==> src/rtl/prbs_checker_sat_counter.sv <==
// Saturating up-counter with synchronous clear; holds at all-ones.
module sat_counter #(
    parameter int W = 16
) (
    input  logic         clk,
    input  logic         rst,
    input  logic         clr,
    input  logic         inc,
    output logic [W-1:0] count
);

    logic [W-1:0] count_reg;

    always_ff @(posedge clk or posedge rst) begin
        if (rst) begin
            count_reg <= '0;
        end else if (clr) begin
            count_reg <= '0;
        end else if (inc && (count_reg != '1)) begin
            count_reg <= count_reg + W'(1);
        end
    end

    assign count = count_reg;

endmodule

==> config.mk <==
export PLATFORM = ihp-sg13g2
export DESIGN_NAME = sat_counter
export DESIGN_NICKNAME = d
export VERILOG_FILES = /design/src/rtl/prbs_checker_sat_counter.sv
export SDC_FILE = /design/constraint.sdc
export NUM_CORES = 1
export LEC_CHECK = 0
export BUFFER_PORTS_ARGS = -buffer_cell sg13g2_buf_2
export CAP_MARGIN = 5
export CORE_AREA = 20 20 84 87
export CTS_BUF_LIST = sg13g2_buf_8
export DETAILED_ROUTE_END_ITERATION = 7
export DIE_AREA = 0 0 104 107
export PLACE_DENSITY_LB_ADDON = 0.08
export SLEW_MARGIN = 15
export SYNTH_ARGS = -nofsm -noshare
export SYNTH_HDL_FRONTEND = slang
export SYNTH_SLANG_ARGS = --single-unit
==> constraint.sdc <==
create_clock -name clk -period 3.13 [get_ports clk]
set_input_delay 0.626 -clock clk [delete_from_list [all_inputs] [get_ports clk]]
set_output_delay 0.626 -clock clk [all_outputs]
set_load 0.01 [all_outputs]
==> results of run 1 <==
## power groups by stage
stage / clock (W) / sequential (W) / combinational [W]
CTS: 0.000174 / 0.000281 / 0.0000116
finish: 0.000171 / 0.000281 / 0.0000114
global placement: 0 / 0.000283 / 0.0000116
detailed placement: 0 / 0.000283 / 0.0000115
global route: 0.000183 / 0.000282 / 0.0000129
floorplan: 0 / 0.000283 / 0.00000578
## critical path, delay by kind of cell
| family | cells | cell delay, ps |
|---|---|---|
| AO/OA/AOI/OAI | 1 | 150 |
| AND/OR/NAND/NOR | 3 | 620 |
| buffers and inverters | 1 | 80 |
## layout make-up
type / instances / area (um^2)
inverters: 7 / 38.1
repair buffers: 23 / 201
flip-flops and latches: 16 / 784
multi-input cells: 71 / 719
fillers: 266 / 2240
clock buffers: 5 / 118
## final timing paths
check | start | to | depth (start not counted)
min in group asynchronous | rst | count[9]$_DFFE_PP0P_ | 2
setup / recovery | inc | count[14]$_DFFE_PP0P_ | 5
setup reg to reg | count[12]$_DFFE_PP0P_ | count[0]$_DFFE_PP0P_ | 4
max in group asynchronous | rst | count[0]$_DFFE_PP0P_ | 3
hold / removal | count[11]$_DFFE_PP0P_ | count[11]$_DFFE_PP0P_ | 2
hold reg to reg | count[11]$_DFFE_PP0P_ | count[11]$_DFFE_PP0P_ | 2
## per-stage QoR
| step | instance area [um^2] | std cells | utilization, % | hold slack (ps) |
|---|---|---|---|---|
| after CTS | 1860 | 122 | 45.3 | 325 |
| after global routing | 1860 | 122 | 45.3 | 358 |
| final | 1860 | 122 | 45.3 | 322 |
| after floorplan | 1560 | 97 | - | 318 |
| after global placement | 1740 | 117 | 42.5 | 314 |
| after detailed placement | 1740 | 117 | 42.5 | 317 |
## cell families (layout without fill, tap and decap cells)
| group | after synthesis | count (layout) |
|---|---|---|
| AND/OR/NAND/NOR | 53 | 53 |
| flip-flops | 16 | 16 |
| multiplexers | 3 | 3 |
| AO/OA/AOI/OAI | 15 | 15 |
| buffers and inverters | 10 | 35 |
## per-layer routing
metal	up-vias	GRT usage (%)	routed length, um
Metal3	10	6.07	1280
Metal2	347	10.1	1540
Metal5	-	0	2
Metal4	2	0	19
Metal1	417	-	-
## cell usage in the layout (no fill, tap or decap), drive strengths merged
master / count
a21oi: 12
a221oi: 1
and3: 2
and4: 3
buf: 28
dfrbpq: 16
inv: 7
mux2: 3
nand2: 5
nand3: 5
nand3b: 1
nand4: 5
nor2: 10
nor2b: 4
nor3: 15
nor4: 2
o21ai: 2
or4: 1
==> metrics.cfg, run 1 <==
[sta]
fanout_violations=0
report.final.slew_viol_count=0
layout_setup_ws_ps=1640
worst_pin_slew_ps=321
hold_viol=0
finalCriticalPeriod_ps=1490
skew_ps=2.54
relSlewSlack_pct=87.2
fin_setup_tns_ps=0
rsz0062_at_grt=no
fmax_ghz=0.671
setup_viol=0
period_share_pct=47.6

[floorplanning]
die_area_mm2=0.0111
tap_cells=0
start_util_pct=38.1
die_h_um=107
io_pins=20
core_mm2=0.00410
rows=17
die_w_um=104

[cts]
insertion_delay_ps=140
cts_resized=0
clk_pin_slew_worst_paths_ps=20
htreeDepth=2
cts_max_path_buffers=2
cts_tree=built
cts-root-buf=buf_8
postCtsSetupRepairBufs=0
clkSinkCount=16
cts_buffers=5
hold_buffers=0

[layout]
synthToLayoutAreaGrowth_pct=19.0
antenna_cells=0
final_nets=128
largest_register_ffs=16
drive_above_1_share_pct=22.1

[grt]
grt_start_max_net_pins=9
antenna_found_initial=0
gr-usage-all-layers_pct=3.90
grt_pass1_wl_um=4620
grt_pass1_vias=790
grt_overflow=0

[routing]
drc=0
antenna_left=0
routedWlPerCell_um=23.3
avgViaCountPerCell=6.36
routed_wl_um=2840
dr_total_vias=776
drt_iter0_markers=29
dr.pass1.iters=5

[placement]
dp_hpwl_um=2180
place_ws_ps=1510
place.gp.congestion=0.491
io_buffers=19

[power]
pwr-share-seq_pct=60.7
p_clk_share_pct=36.8
leakagePower_nw=145
power_density_mw_per_mm2=249
p_int_w=0.000400
pwr-share-comb_pct=2.5
switching_share_pct=13.6
switchingPower_w=0.0000630
total_power_w=0.000463
ir_drop_mv=1.60

[critical_path]
arrival_ps=1490
slowest_stage=nor4_2
end_kind=flop
rrSetupSlack_ps=1890
worstPathMaxFanout=6
crit_type=in2reg
critPathLaunchType=primary input
cp.required_ps=3130
path_cells=buf_2 > nand4_1 > nor4_2 > nand3_1 > a221oi_1
cp_slowest_stage_delay_ps=280

[synth]
synth_nets=101
synth_ff_type=dfrbpq_1
netlist_area_mm2=0.00156
synth-warning-count=1
synth_top_area_share_pct=50.2
synth-simple-area-share_pct=33.4
synth_top_area_cell=dfrbpq_1
synth_compound_area_share_pct=9.06
synth_xor_area_share_pct=0
ys_seq_area_share_pct=50.2
synthTopCellsByArea=dfrbpq_1, nor3_1, a21oi_1, nor2_1, nand4_1
synth_comb_area_leader=simple AND/OR/NAND/NOR gates
yosysUniqueCellTypes=18
synthMuxAreaShare_pct=3.48
ys_ff_latch=16
synth_cells=97
synth_common_cells=dfrbpq_1, nor3_1, a21oi_1
yosysMostFrequentCell=dfrbpq_1
avgSynthCellArea_um2=16.1

[job]
drv_cap=0

[run_status]
status=completed

[hold_path]
worstHoldPathType=reg2reg

Note: power is estimated with default switching activity, not from simulation.
==> run 2: changes to the inputs <==
--- a/config.mk
+++ b/config.mk
@@ -5,12 +5,13 @@
 export SDC_FILE = /design/constraint.sdc
 export NUM_CORES = 1
 export LEC_CHECK = 0
+export ABC_AREA = 1
 export BUFFER_PORTS_ARGS = -buffer_cell sg13g2_buf_2
 export CAP_MARGIN = 5
-export CORE_AREA = 20 20 84 87
+export CORE_AREA = 20 20 86 89
 export CTS_BUF_LIST = sg13g2_buf_8
 export DETAILED_ROUTE_END_ITERATION = 7
-export DIE_AREA = 0 0 104 107
+export DIE_AREA = 0 0 106 109
 export PLACE_DENSITY_LB_ADDON = 0.08
 export SLEW_MARGIN = 15
 export SYNTH_ARGS = -nofsm -noshare
==> constraint.sdc (replaced) <==
create_clock -name clk -period 1.2 [get_ports clk]
set_input_delay 0.24 -clock clk [delete_from_list [all_inputs] [get_ports clk]]
set_output_delay 0.24 -clock clk [all_outputs]
set_load 0.01 [all_outputs]
==> run 2 against run 1 <==
Effect of this change: the flow now finishes with violations (setup timing); sequential power rose to 2.6 times the previous value; largest cell class is now multi-input gates; via count up 27%; register-to-register slack got worse by 2100 ps; total power rose to 2.8 times the previous value; non-clock buffer count rose by 29; critical path type is now reg2reg; sequential cell count stayed put; combinational power grew to 6.0 times the previous value; sequential share of layout area down 6.9 points; critical path depth grew 7.
==> metrics.cfg, run 2 <==
[cts]
cts_buffers=5  ; unchanged
cts_max_path_buffers=2  ; unchanged
cts_tree=built  ; unchanged
htreeDepth=2  ; unchanged
insertion_delay_ps=140  ; about the same
hold_buffers=0  ; unchanged
cts-root-buf=buf_8  ; unchanged
clkSinkCount=16  ; unchanged
clk_pin_slew_worst_paths_ps=20  ; about the same

[sta]
layout_setup_ws_ps=-254  ; was 1640 ps
fanout_violations=0  ; unchanged
report.final.slew_viol_count=0  ; unchanged
rsz0062_at_grt=yes  ; was no
relSlewSlack_pct=90.7  ; was 87.2%
setup_viol=16  ; was 0
finalCriticalPeriod_ps=1450
skew_ps=1.55  ; was 2.54 ps
hold_viol=0  ; unchanged
fmax_ghz=0.688
period_share_pct=121
worst_pin_slew_ps=234  ; was 321 ps

[critical_path]
critPathLaunchType=flop  ; was primary input
rr_startpoint=count[1]$_DFFE_PP0P_  ; was count[12]$_DFFE_PP0P_
worstPathMaxFanout=6  ; unchanged
crit_type=reg2reg  ; was in2reg
crit_start=count[1]$_DFFE_PP0P_  ; was inc
end_kind=flop  ; unchanged
arrival_ps=1480  ; was 1490 ps
cp.required_ps=1220  ; was 3130 ps

[placement]
io_buffers=19  ; unchanged
dp_hpwl_um=2880  ; was 2180 um
place_ws_ps=-257  ; was 1510 ps
place.gp.congestion=0.482  ; was 0.491

[layout]
drive_above_1_share_pct=20.7  ; was 22.1%
final_core_util_pct=52.9  ; was 45.3%
fillers=262  ; was 266
synthToLayoutAreaGrowth_pct=32.4  ; was 19.0%
most-common-layout-cells=nand2_1, buf_1, buf_2  ; was buf_2, dfrbpq_1, nor3_1
layout_commonest_cell=nand2_1  ; was buf_2
antenna_cells=0  ; unchanged
largest_register_ffs=16  ; unchanged
final_nets=187  ; was 128

[floorplanning]
die_h_um=109  ; was 107 um
start_util_pct=40.0  ; was 38.1%
rows=17  ; unchanged
tap_cells=0  ; unchanged
die_w_um=106  ; was 104 um
io_pins=20  ; unchanged
die_area_mm2=0.0116  ; was 0.0111 mm^2
core_mm2=0.00423  ; was 0.00410 mm^2

[power]
power_density_mw_per_mm2=573  ; was 249 mW/mm^2
ir_drop_mv=5.29  ; was 1.60 mV
leakagePower_nw=132  ; was 145 nW

[synth]
synth_top_area_share_pct=46.4  ; was 50.2%
avgSynthCellArea_um2=13.2  ; was 16.1 um^2
ys_seq_area_share_pct=46.4  ; was 50.2%
synth_ff_type=dfrbpq_1  ; unchanged
synth_top_area_cell=dfrbpq_1  ; unchanged
synth-warning-count=1  ; unchanged
ys_ff_latch=16  ; unchanged
synthTopCellsByArea=dfrbpq_1, nand2_1, nand3_1, nor3_1, nor2_1  ; was dfrbpq_1, nor3_1, a21oi_1, nor2_1, nand4_1
yosysUniqueCellTypes=16  ; was 18
synth_cells=128  ; was 97
netlist_area_mm2=0.00169  ; was 0.00156 mm^2
synth_nets=132  ; was 101
yosysMostFrequentCell=nand2_1  ; was dfrbpq_1
synth_common_cells=nand2_1, dfrbpq_1, inv_1, nand3_1, nor2_1  ; was dfrbpq_1, nor3_1, a21oi_1

[routing]
dr_total_vias=982  ; was 776
drt_iter0_markers=48  ; was 29
routed_wl_um=3710  ; was 2840 um
drc=0  ; unchanged
dr.pass1.iters=4  ; was 5
antenna_left=0  ; unchanged
routedWlPerCell_um=20.1  ; was 23.3 um
avgViaCountPerCell=5.34  ; was 6.36

[grt]
grt_overflow=0  ; unchanged
gr-usage-all-layers_pct=5.05  ; was 3.90%
grt_pass1_wl_um=6310  ; was 4620 um
antenna_found_initial=0  ; unchanged
grt_pass1_vias=1041  ; was 790
grt_start_max_net_pins=9  ; unchanged

[run_status]
violations=setup timing
status=finished, violations left  ; was completed

[hold_path]
worstHoldPathType=in2reg  ; was reg2reg
min_from=inc  ; was count[11]$_DFFE_PP0P_

[job]
drv_cap=0  ; unchanged

run 2: area by class of cell:
type	count	area, um^2	share of cell area, %
Clock inverter	3	16.3	0.730
Sequential cell	16	789	35.3
Clock buffer	5	118	5.27
Inverter	16	87.1	3.89
Timing Repair Buffer	52	435	19.5
Multi-Input combinational cell	92	791	35.4
run 2: timing repair:
item / 4_1_cts / 5_1_grt
setup endpoints to repair: 16 / 16
gates cloned: 0 / 0
pin swaps: 2 / 0
setup buffers: 1 / 2
resized for setup: 1 / 0
run 2: final timing paths:
kind                                    endpoint  slack [ps]  cells after the start
setup / recovery            count[1]$_DFFE_PP0P_        -250                     12
hold / removal              count[0]$_DFFE_PP0P_         310                      3
setup reg to reg            count[1]$_DFFE_PP0P_        -250                     12
hold reg to reg            count[15]$_DFFE_PP0P_         310                      2
max in group asynchronous   count[0]$_DFFE_PP0P_         580                      3
min in group asynchronous   count[8]$_DFFE_PP0P_         320                      2
run 2: power by group:
part / switching [W] / internal (W)
Sequential: 0.00000284 / 0.000735
Combinational: 0.0000439 / 0.0000247
Clock: 0.000161 / 0.000314
Total: 0.000208 / 0.00107
run 2: critical path: stages, from the launching register on:
cell      delay (ps)
dfrbpq_2         190
nand2_2           60
nor3_2            90
nand4_1          160
nor3_2           110
nand4_1          150
nor3_2           110
nand3_1          130
nand2_2           70
nand2_2           70
buf_4            110
nand2_1           40
nand2_1           50
run 2: metal layers:
metal	vias to the layer above	track usage (%)	wire length [um]
Metal2	433	13.7	2190
Metal1	536	-	-
Metal3	13	7.20	1440
Metal4	0	0	75
Metal5	-	0	0
run 2: logic make-up (layout without fill, tap and decap cells):
logic type	count (synthesis)	count (layout)	share of synthesized area, %
simple gates	89	89	44.6
compound gates	3	3	1.61
buf+inv	20	76	7.41
flops	16	16	46.4
run 2: metrics by stage:
| stage | setup TNS, ps | hold slack (ps) | cells | total power (W) | area [um^2] |
|---|---|---|---|---|---|
| global route | -6980 | 325 | 184 | 0.00133 | 2240 |
| CTS | -3820 | 310 | 182 | 0.00129 | 2220 |
| global placement | -2660 | 308 | 174 | 0.000812 | 2080 |
| floorplan | -5540 | 297 | 128 | 0.000778 | 1690 |
| detailed placement | -3830 | 307 | 174 | 0.000812 | 2080 |
| finish | -3800 | 310 | 184 | 0.00128 | 2240 |
